<file path="config.mk">
export PLATFORM = ihp-sg13g2
export DESIGN_NAME = uart_rx_fifo
export DESIGN_NICKNAME = d
export VERILOG_FILES = /design/src/rtl/uart_pkg.sv /design/src/rtl/uart_rx_fifo_sync_fifo.sv /design/src/rtl/uart_rx_fifo.sv
export SDC_FILE = /design/constraint.sdc
export NUM_CORES = 1
export LEC_CHECK = 0
export ABC_AREA = 1
export BUFFER_PORTS_ARGS = -buffer_cell sg13g2_buf_2
export CORE_MARGIN = 24
export CORE_UTILIZATION = 50
export DETAILED_ROUTE_END_ITERATION = 10
export PLACE_DENSITY_LB_ADDON = 0.25
export SYNTH_ARGS = -nofsm -noshare
export SYNTH_HDL_FRONTEND = slang
export SYNTH_SLANG_ARGS = --single-unit
</file>
<file path="constraint.sdc">
create_clock -name clock -period 3.7 [get_ports clock]
set_clock_uncertainty 0.2 [all_clocks]
set_input_delay 1.11 -clock clock [delete_from_list [all_inputs] [get_ports clock]]
set_output_delay 1.11 -clock clock [all_outputs]
set_load 0.01 [all_outputs]
</file>
<file path="src/rtl/uart_pkg.sv">
// Shared UART receive-path constants: line-status bit positions and the FIFO entry layout.
package uart_pkg;

  localparam int LSR_DONE = 0;
  localparam int LSR_OVR  = 1;
  localparam int LSR_PERR = 2;
  localparam int LSR_FERR = 3;

  localparam int RXF_W = 10;

  // Entry as stored in the receive FIFO, MSB first.
  typedef struct packed {
    logic       ferr;
    logic       perr;
    logic [7:0] data;
  } rx_entry_t;

endpackage

</file>
<file path="src/rtl/uart_rx_fifo_sync_fifo.sv">
// Generic single-clock circular FIFO with show-ahead read and a separate occupancy counter.
module sync_fifo #(
  parameter int W     = 10,
  parameter int DEPTH = 16,
  parameter int AW    = 4
) (
  input  logic          clock,
  input  logic          reset,
  input  logic          push_i,
  input  logic          pop_i,
  input  logic [W-1:0]  wdata_i,
  output logic [W-1:0]  rdata_o,
  output logic [AW:0]   count_o,
  output logic [AW:0]   count_nxt_o,
  output logic          full_o,
  output logic          empty_o,
  output logic          room_o
);

  logic [W-1:0]  mem [DEPTH];
  logic [AW-1:0] wr_ptr_q, wr_ptr_d;
  logic [AW-1:0] rd_ptr_q, rd_ptr_d;
  logic [AW:0]   count_q, count_d;
  logic          do_push, do_pop;

  assign empty_o = (count_q == '0);
  assign full_o  = (count_q == (AW+1)'(DEPTH));

  // A pop in the same cycle frees a slot, so a full FIFO still accepts a push.
  assign do_pop  = pop_i & ~empty_o;
  assign room_o  = ~full_o | do_pop;
  assign do_push = push_i & room_o;

  always_comb begin
    wr_ptr_d = wr_ptr_q;
    rd_ptr_d = rd_ptr_q;
    count_d  = count_q;
    if (do_push) wr_ptr_d = wr_ptr_q + AW'(1);
    if (do_pop)  rd_ptr_d = rd_ptr_q + AW'(1);
    case ({do_push, do_pop})
      2'b10:   count_d = count_q + (AW+1)'(1);
      2'b01:   count_d = count_q - (AW+1)'(1);
      default: count_d = count_q;
    endcase
  end

  always_ff @(posedge clock) begin
    if (reset) begin
      wr_ptr_q <= '0;
      rd_ptr_q <= '0;
      count_q  <= '0;
    end else begin
      wr_ptr_q <= wr_ptr_d;
      rd_ptr_q <= rd_ptr_d;
      count_q  <= count_d;
    end
  end

  always_ff @(posedge clock) begin
    if (do_push) mem[wr_ptr_q] <= wdata_i;
  end

  assign rdata_o     = mem[rd_ptr_q];
  assign count_o     = count_q;
  assign count_nxt_o = count_d;

endmodule

</file>
<file path="src/rtl/uart_rx_fifo.sv">
// UART receive buffer: captures completed characters from the receiver, acknowledges them,
// tracks dropped characters and raises a fill-level interrupt for the host.
module uart_rx_fifo
  import uart_pkg::*;
#(
  parameter int DEPTH  = 16,
  parameter int AW     = 4,
  parameter int THRESH = 8
) (
  input  logic          clock,
  input  logic          reset,
  input  logic [7:0]    rx_data,
  input  logic [7:0]    rx_lsr,
  output logic          clear_flags,
  output logic          fifo_full,
  input  logic          rd_en,
  output logic [7:0]    rd_data,
  output logic          rd_perr,
  output logic          rd_ferr,
  output logic          empty,
  output logic [AW:0]   count,
  output logic          overrun,
  input  logic          overrun_clr,
  output logic          rx_irq
);

  logic        clear_flags_q, clear_flags_d;
  logic        overrun_q, overrun_d;
  logic        rx_irq_q, rx_irq_d;
  logic        cap, room, drop;
  logic [AW:0] count_nxt;
  rx_entry_t   wr_entry, rd_entry;

  // rx_done stays high through the acknowledge cycle; masking it there yields one capture per character.
  assign cap  = rx_lsr[LSR_DONE] & ~clear_flags_q;
  assign drop = cap & ~room;

  assign wr_entry = '{ferr: rx_lsr[LSR_FERR], perr: rx_lsr[LSR_PERR], data: rx_data};

  sync_fifo #(
    .W     (RXF_W),
    .DEPTH (DEPTH),
    .AW    (AW)
  ) u_fifo (
    .clock       (clock),
    .reset       (reset),
    .push_i      (cap),
    .pop_i       (rd_en),
    .wdata_i     (wr_entry),
    .rdata_o     (rd_entry),
    .count_o     (count),
    .count_nxt_o (count_nxt),
    .full_o      (fifo_full),
    .empty_o     (empty),
    .room_o      (room)
  );

  always_comb begin
    clear_flags_d = cap;
    overrun_d     = overrun_q;
    // A drop or a receiver-reported overrun wins over a host clear in the same cycle.
    if (drop || (cap && rx_lsr[LSR_OVR])) overrun_d = 1'b1;
    else if (overrun_clr)                 overrun_d = 1'b0;
    rx_irq_d = (count_nxt >= (AW+1)'(THRESH));
  end

  always_ff @(posedge clock) begin
    if (reset) begin
      clear_flags_q <= 1'b0;
      overrun_q     <= 1'b0;
      rx_irq_q      <= 1'b0;
    end else begin
      clear_flags_q <= clear_flags_d;
      overrun_q     <= overrun_d;
      rx_irq_q      <= rx_irq_d;
    end
  end

  assign clear_flags = clear_flags_q;
  assign overrun     = overrun_q;
  assign rx_irq      = rx_irq_q;
  assign rd_data     = rd_entry.data;
  assign rd_perr     = rd_entry.perr;
  assign rd_ferr     = rd_entry.ferr;

endmodule

</file>
==> flow_summary.yaml, run 1 <==
run_status:
  status: "finished, violations left"
  violations: "fanout limit"
sta:
  period_minus_slack_ns: 3.29
  rsz0062_at_grt: "false"
  period_share_pct: 88.9
  tightest_slew_ns: 0.249
  clock.fmax_mhz: 304
  setup_tns_ns: 0
  drv_fanout: 1
  setup_viol: 0
  hold_viol: 0
  slew_violations: 0
  slew_headroom_pct: 90.1
  setup_ws_ns: 0.410
detailed_routing:
  metal4_length_um: 655
  firstDrtPassIters: 4
  drt.antenna.violating_nets: 0
  metal2_length_um: 14900
  wl_per_cell_um: 21.2
  route.metal3.wl_um: 12100
  dr_total_vias: 7120
  drtIter0Drc: 302
  post_drt_via_cell_ratio: 5.46
  wl_um: 27700
  drc: 0
finish:
  drive_gt1_share_pct: 8.44
  nFillCells: 1653
  nets: 1314
  antenna_cells: 0
  area_delta_synth_final_pct: 20.9
pwr:
  p_per_area_nw_per_um2: 297
  leakagePower_nw: 826
  peakVddDrop_mv: 5.56
logic_synthesis:
  synth_top_area_share_pct: 56.4
  ys_top_cells_by_area: "dfrbpq_1 56%, o21ai_1 13%, nand2_1 10%, nand3_1 4.1%, a21oi_1 3.8%"
  yosysSeqAreaShare_pct: 56.4
  ys_ff_latch: 180
  synthCells: 1010
  ys_warn_count: 1
  syn-cell-area_um2: 15600
  synth_cell_types: 25
  avgSynthCellArea_um2: 15.5
  synth_top_cell_by_area: "dfrbpq_1"
  ys.flop_type: "dfrbpq_1"
critical_path:
  arrival_ns: 1.98
  start_kind: "register"
  end_kind: "output port"
  required_ns: 2.39
  cp_max_fo: 8
  worstSetupPathType: "register to output port"
global_routing:
  antenna_found_initial: 0
  grt_pass1_wl_um: 44500
  grt_max_degree: 17
  gr-total-overflow: 0
  grt_pass1_vias: 7172
  grt.total_usage_pct: 7.39
clock_network:
  worstSkewPairLatency_ns: 0.38
  clock_path_buffers: 3
  cts_root_buf: "buf_8"
  cts_tree: "done"
  path_clk_slew_ns: 0.03
  cts_buffers: 49
  ctsHoldBuffers: 0
  cts.sinks: 180
  ctsResizeCount: 0
  htree_num_levels: 5
  post-cts-setup-buffer-count: 0
die:
  dieArea_um2: 50500
  die_height_um: 225
  core_um2: 30700
  start_util_pct: 50.9
  tapCellCount: 0
  rows: 46
  die_x_um: 225
  io_pins: 40
place:
  dp_slack_ns: 0.795
  portBuffers: 35
  hpwl_um: 21000
  gp_congestion: 0.510
worst_hold_path:
  hp-class: "register to register"
run:
  maxCapViolCount: 0
[final timing paths]
kind,from,to,slack [ns],cells after the start
max reg2reg,u_fifo.count_o[0],u_fifo.mem[11][9],1.85,12
max,register,rd_ferr,0.41,10
min,u_fifo.rd_ptr_q[3],u_fifo.rd_ptr_q[3],0.08,1
min reg2reg,u_fifo.rd_ptr_q[3],u_fifo.rd_ptr_q[3],0.08,1
[power breakdown]
group / total [W] / internal, W / switching, W
logic: 0.000688 / 0.000256 / 0.000432
registers: 0.00300 / 0.00292 / 0.0000850
clock network: 0.00192 / 0.00129 / 0.000625
total: 0.00561 / 0.00447 / 0.00114
[state kept, by name, indices dropped and copies added, names as in the netlist, named ones only]
signal and flops:
u_fifo.mem 160, u_fifo.count_o 5, u_fifo.rd_ptr_q 4, u_fifo.wr_ptr_q 4
clear_flags 1, overrun 1, rx_irq 1
[stage by stage]
| stage | power, W | instance area, µm² | hold slack [ns] | utilization, % | std cells |
|---|---|---|---|---|---|
| final | 0.00561 | 18900 | 0.0794 | 61.5 | 1304 |
| after global routing | 0.00583 | 18900 | 0.0970 | 61.5 | 1304 |
| after CTS | 0.00563 | 18900 | 0.0866 | 61.5 | 1304 |
| after detailed placement | 0.00372 | 17300 | 0.0781 | 56.4 | 1243 |
| after global placement | 0.00370 | 17300 | 0.0738 | 56.4 | 1243 |
| after floorplan | 0.00347 | 16900 | 0.0565 | - | 1189 |
[cell usage in the layout (no fill, tap or decap)]
master / Yosys / routed
a21oi_1: 66 / 66
o21ai_1: 228 / 228
tiehi: 1 / 180
inv_4: 1 / 1
inv_2: 1 / 1
nor2b_1: 2 / 2
dfrbpq_1: 180 / 180
nand2b_1: 15 / 15
nor2_1: 20 / 20
buf_8: 2 / 33
a22oi_1: 7 / 7
a21oi_2: 1 / 1
and2_1: 4 / 4
nand3_1: 70 / 70
nand2_1: 220 / 220
buf_1: 65 / 93
nor3_1: 9 / 9
inv_1: 85 / 97
buf_2: 7 / 37
nor3_2: 4 / 4
nand2_2: 10 / 10
inv_8: 1 / 1
nor2_2: 6 / 6
buf_16: 0 / 16
xnor2_1: 3 / 3
[final cells by class]
| cell class | count | area (µm²) | area share, % |
|---|---|---|---|
| Clock buffer | 49 | 1500 | 7.96 |
| Tie cell | 180 | 1310 | 6.91 |
| Timing Repair Buffer | 130 | 1010 | 5.35 |
| Multi-Input combinational cell | 665 | 5690 | 30.1 |
| Clock inverter | 12 | 65.3 | 0.346 |
| Sequential cell | 180 | 8820 | 46.7 |
| Inverter | 88 | 499 | 2.64 |
[layer usage]
layer	up-vias	track usage (%)	part of all wire [%]
Metal5	-	0	0
Metal4	0	0.0172	2.4
Metal3	128	11.9	44
Metal2	3129	18.3	54
Metal1	3863	-	-
[critical path, cell delays in order (launching register included)]
cell and delay [ns]:
dfrbpq_1 0.25, buf_1 0.18, buf_1 0.21, buf_1 0.19, buf_1 0.19, nand2_1 0.08, nand3_1 0.05, nand3_1 0.11
and2_1 0.10, a22oi_1 0.11, buf_2 0.12
[cells by family after synthesis]
group	share of synthesized area (%)
simple gates	18.5
compound gates	17.6
flops	56.4
buf+inv	7.11
xor+xnor	0.279
other cells	0.0464
[Yosys cell counts, types with 4 or more instances]
cell / count
o21ai_1: 228
nand2_1: 220
dfrbpq_1: 180
inv_1: 85
nand3_1: 70
a21oi_1: 66
buf_1: 65
nor2_1: 20
nand2b_1: 15
nand2_2: 10
nor3_1: 9
a22oi_1: 7
buf_2: 7
nor2_2: 6
and2_1: 4
nor3_2: 4
(Power assumes the default switching activity.)
==> run 2, diff against run 1 <==
- SKIP_LAST_GASP: not set -> 1
- SYNTH_HIERARCHICAL: not set -> 1
==> flow_summary.yaml, run 2 <==
run_status:
  status: "finished, violations left"
  violations: "fanout limit"
critical_path:
  end_kind: "output port"
  required_ns: 2.39
  worstSetupPathType: "register to output port"
  arrival_ns: 2.01
  start_kind: "register"
  cp_max_fo: 8
pwr:
  peakVddDrop_mv: 3.56
  p_per_area_nw_per_um2: 305
  leakagePower_nw: 832
global_routing:
  grt.total_usage_pct: 7.87
  grt_max_degree: 17
  use_metal2_pct: 19.5
  top_usage_layer: "Metal2"
  grt_pass1_vias: 7188
  metal4_usage_pct: 0.102
  antenna_found_initial: 0
  grt_pass1_wl_um: 47200
  gr-total-overflow: 0
  grtUsagemetal3_pct: 12.6
die:
  core_um2: 31000
  die_height_um: 226
  start_util_pct: 51.4
  io_pins: 40
  dieArea_um2: 51300
  die_x_um: 226
  tapCellCount: 0
  rows: 46
sta:
  period_minus_slack_ns: 3.32
  tightest_slew_ns: 0.371
  slew_violations: 0
  setup_tns_ns: 0
  slew_headroom_pct: 85.2
  setup_viol: 0
  clock.fmax_mhz: 301
  period_share_pct: 89.8
  hold_slack_ns: 0.0855
  hold_viol: 0
  drv_fanout: 1
  rsz0062_at_grt: "false"
clock_network:
  cts_tree: "done"
  cts_buffers: 49
  ctsResizeCount: 0
  htree_num_levels: 5
  worstSkewPairLatency_ns: 0.37
  ctsHoldBuffers: 0
  cts.sinks: 180
  path_clk_slew_ns: 0.03
  cts_root_buf: "buf_8"
  clock_path_buffers: 3
  post-cts-setup-buffer-count: 0
detailed_routing:
  post_drt_via_cell_ratio: 5.51
  firstDrtPassIters: 5
  wl_um: 29700
  drt.antenna.violating_nets: 0
  drc: 0
  drtIter0Drc: 336
  wl_per_cell_um: 22.7
  dr_total_vias: 7218
finish:
  area_delta_synth_final_pct: 19.8
  antenna_cells: 0
  largest_register: "u_fifo/mem"
  nFillCells: 1665
  multiInputGateArea_um2: 5880
  nets: 1319
  final_cell_mix: "215 x o21ai_1, 191 x nand2_1, 180 x dfrbpq_1, 180 x tiehi, 100 x inv_1"
  drive_gt1_share_pct: 10.8
  largest_reg_flops: 160
  final-seq-area_um2: 8820
  layout_commonest_cell: "o21ai_1"
place:
  hpwl_um: 22000
  gp_congestion: 0.502
  portBuffers: 35
logic_synthesis:
  syn-cell-area_um2: 15900
  synthCells: 1022
  ys_warn_count: 4
  avgSynthCellArea_um2: 15.6
run:
  maxCapViolCount: 0
worst_hold_path:
  hp-class: "register to register"
==> run 2: changes by cell type in the layout (fill, tap and decap cells not counted), moves of 2 or more <==
| cell | delta |
|---|---|
| buf_1 | -3 |
| inv_1 | +3 |
| buf_2 | -2 |
| nand3b_1 | +2 |
| a21oi_1 | -3 |
| nand2b_1 | +8 |
| nor3_1 | -2 |
| a22oi_1 | -2 |
| and2_1 | +3 |
| nand2_2 | +30 |
| nand3_1 | +10 |
| o21ai_1 | -13 |
| nand2_1 | -29 |
==> run 2: power breakdown <==
part | total [W] | internal [W] | switching, W
Sequential | 0.00301 | 0.00292 | 0.0000907
Combinational | 0.000889 | 0.000339 | 0.000551
Clock | 0.00192 | 0.00129 | 0.000627
==> run 2: critical path, cell delays in order, from the launching register on <==
cell      delay (ns)
dfrbpq_1        0.25
buf_1           0.23
buf_1           0.21
buf_1           0.18
buf_1           0.19
a21oi_1         0.10
o21ai_1         0.06
nand3_1         0.10
nand3_1         0.08
nand2_1         0.13
buf_2           0.12
==> run 2: area by class of cell <==
type | instances | area share, %
Clock buffer | 49 | 7.89
Multi-Input combinational cell | 672 | 30.8
Inverter | 91 | 2.72
Tie cell | 180 | 6.85
Timing Repair Buffer | 125 | 5.09
Sequential cell | 180 | 46.3
Clock inverter | 12 | 0.343
==> run 2: per-stage QoR <==
stage	power, W	area (µm²)	utilization, %	worst slack [ns]	cells
final	0.00582	19100	61.6	0.377	1309
after CTS	0.00584	19100	61.6	0.345	1309
after detailed placement	0.00392	17500	56.5	0.762	1248
after floorplan	0.00361	17200	-	1.48	1200
after global placement	0.00390	17500	56.5	0.783	1248
after global routing	0.00606	19100	61.6	0.173	1309
==> run 2: final timing paths <==
kind	startpoint	to	slack [ns]	cells past startpoint
setup / recovery	register	rd_data[7]	0.38	10
hold / removal	u_fifo/mem[12][1]	u_fifo/mem[12][1]	0.09	2
setup reg to reg	u_fifo/count_o[2]	u_fifo/mem[15][9]	1.79	12
hold reg to reg	u_fifo/mem[12][1]	u_fifo/mem[12][1]	0.09	2
==> run 2: layer usage <==
metal   vias up  wire [µm]
Metal4        0        851
Metal3      136      13100
Metal2     3209      15700
Metal1     3873          -
Metal5        -          0
==> run 3, diff against run 2 <==
- ABC_AREA: 1 -> not set
- SLEW_MARGIN: not set -> 5
==> flow_summary.yaml, run 3 <==
finish:
  antenna_cells: 0
  final-seq-area_um2: 8820
  area_delta_synth_final_pct: 19.6
  nFillCells: 1415
  largest_register: "u_fifo/mem"
  nets: 875
  largest_reg_flops: 160
  drive_gt1_share_pct: 11.0
  final_cell_area_um2: 18300
  final_cell_mix: "180 x dfrbpq_1, 180 x tiehi, 163 x mux2_1"
  multiInputGateArea_um2: 5740
critical_path:
  cpPeakStageDelay_ns: 0.33
  cp_top_family: "buffers and inverters"
  rrSetupSlack_ns: 1.64
  arrival_ns: 1.87
  end_kind: "output port"
  required_ns: 2.39
  start_kind: "register"
  worstPathCellList: "buf_1 -> buf_1 -> mux4_1 -> a22oi_1 -> nand2_1 -> buf_2"
  crit_buf_inv: 3
  worstSetupPathType: "register to output port"
  cp_common_cell: "buf_1"
  critPathSlowestCell: "dfrbpq_1"
  cp_max_fo: 8
detailed_routing:
  drtIter0Drc: 221
  post_drt_via_cell_ratio: 5.86
  wl_um: 25100
  metal4_length_um: 290
  drc: 0
  drt.antenna.violating_nets: 0
  metal2_length_um: 13600
  firstDrtPassIters: 4
  wl_per_cell_um: 29.0
  route.metal3.wl_um: 11200
  dr_total_vias: 5065
clock_network:
  path_clk_slew_ns: 0.03
  ctsHoldBuffers: 0
  cts.sinks: 180
  clock_path_buffers: 3
  htree_num_levels: 5
  cts_tree: "done"
  worstSkewPairLatency_ns: 0.37
  post-cts-setup-buffer-count: 0
  cts_root_buf: "buf_8"
  ctsResizeCount: 0
  cts_buffers: 49
pwr:
  internal_power_w: 0.00435
  seqPwrFrac_pct: 55.5
  clkPwrFrac_pct: 36.7
  peakVddDrop_mv: 2.37
  p_per_area_nw_per_um2: 284
  leakagePower_nw: 832
  switching_share_pct: 16.3
  p_switching_w: 0.000847
  comb_power_share_pct: 7.8
sta:
  drv_fanout: 1
  hold_slack_ns: 0.114
  slew_violations: 0
  tightest_slew_ns: 0.517
  period_minus_slack_ns: 3.18
  setup_tns_ns: 0
  rsz0062_at_grt: "false"
  hold_viol: 0
  clock.fmax_mhz: 314
  setup_viol: 0
  period_share_pct: 86.0
  slew_headroom_pct: 79.4
global_routing:
  grt_pass1_vias: 5660
  grt_max_degree: 17
  gr-total-overflow: 0
  grt_pass1_wl_um: 39800
  antenna_found_initial: 0
  grt.total_usage_pct: 7.04
logic_synthesis:
  syn-cell-area_um2: 15300
  ys_warn_count: 4
  avgSynthCellArea_um2: 26.1
  synthCells: 586
place:
  placed_cell_area_um2: 16700
  gp_congestion: 0.512
  portBuffers: 35
  hpwl_um: 18700
die:
  io_pins: 40
  core_um2: 29700
  dieArea_um2: 49700
  die_height_um: 223
  rows: 45
  tapCellCount: 0
  die_x_um: 223
  start_util_pct: 51.5
worst_hold_path:
  hp-class: "register to register"
run_status:
  violations: "fanout limit"
  status: "finished, violations left"
run:
  maxCapViolCount: 0
[run 3: layer usage]
layer / part of all wire (%) / GRT usage (%) / vias to the layer above
Metal5: 0 / 0 / -
Metal4: 1.2 / 0 / 0
Metal3: 45 / 11.5 / 55
Metal2: 54 / 17.2 / 2323
Metal1: - / - / 2687
[run 3: layout make-up]
type                    instances  area share (%)
tie cells                     180            7.14
repair buffers                101            4.43
multi-input cells             334            31.4
flip-flops and latches        180            48.2
clock buffers                  49            8.22
clock inverters                12           0.357
inverters                       9           0.298
[run 3: worst paths after layout]
path                                   startpoint           endpoint  cells after the start
worst max-delay path                     register         rd_data[7]                      6
worst min-delay path             u_fifo/mem[2][0]   u_fifo/mem[2][0]                      1
worst max register to register  u_fifo/count_o[2]  u_fifo/mem[13][5]                      8
worst min register to register   u_fifo/mem[2][0]   u_fifo/mem[2][0]                      1
[run 3: stage by stage]
stage               util (%)  setup slack, ns  std cells  total power, W
floorplan                  -             1.40        764         0.00320
global placement        56.3            0.844        804         0.00330
detailed placement      56.3            0.852        804         0.00331
CTS                     61.6            0.449        865         0.00521
global route            61.6            0.350        865         0.00534
finish                  61.6            0.520        865         0.00520
[run 3: power by group through the flow]
| stage | Combinational [W] | Sequential, W | Clock [W] |
|---|---|---|---|
| 6_report | 0.000406 | 0.00288 | 0.00191 |
| 5_1_grt | 0.000443 | 0.00289 | 0.00200 |
| 4_1_cts | 0.000408 | 0.00288 | 0.00192 |
| 3_5_place_dp | 0.000404 | 0.00291 | 0 |
| 3_3_place_gp | 0.000397 | 0.00290 | 0 |
| 2_1_floorplan | 0.000314 | 0.00288 | 0 |
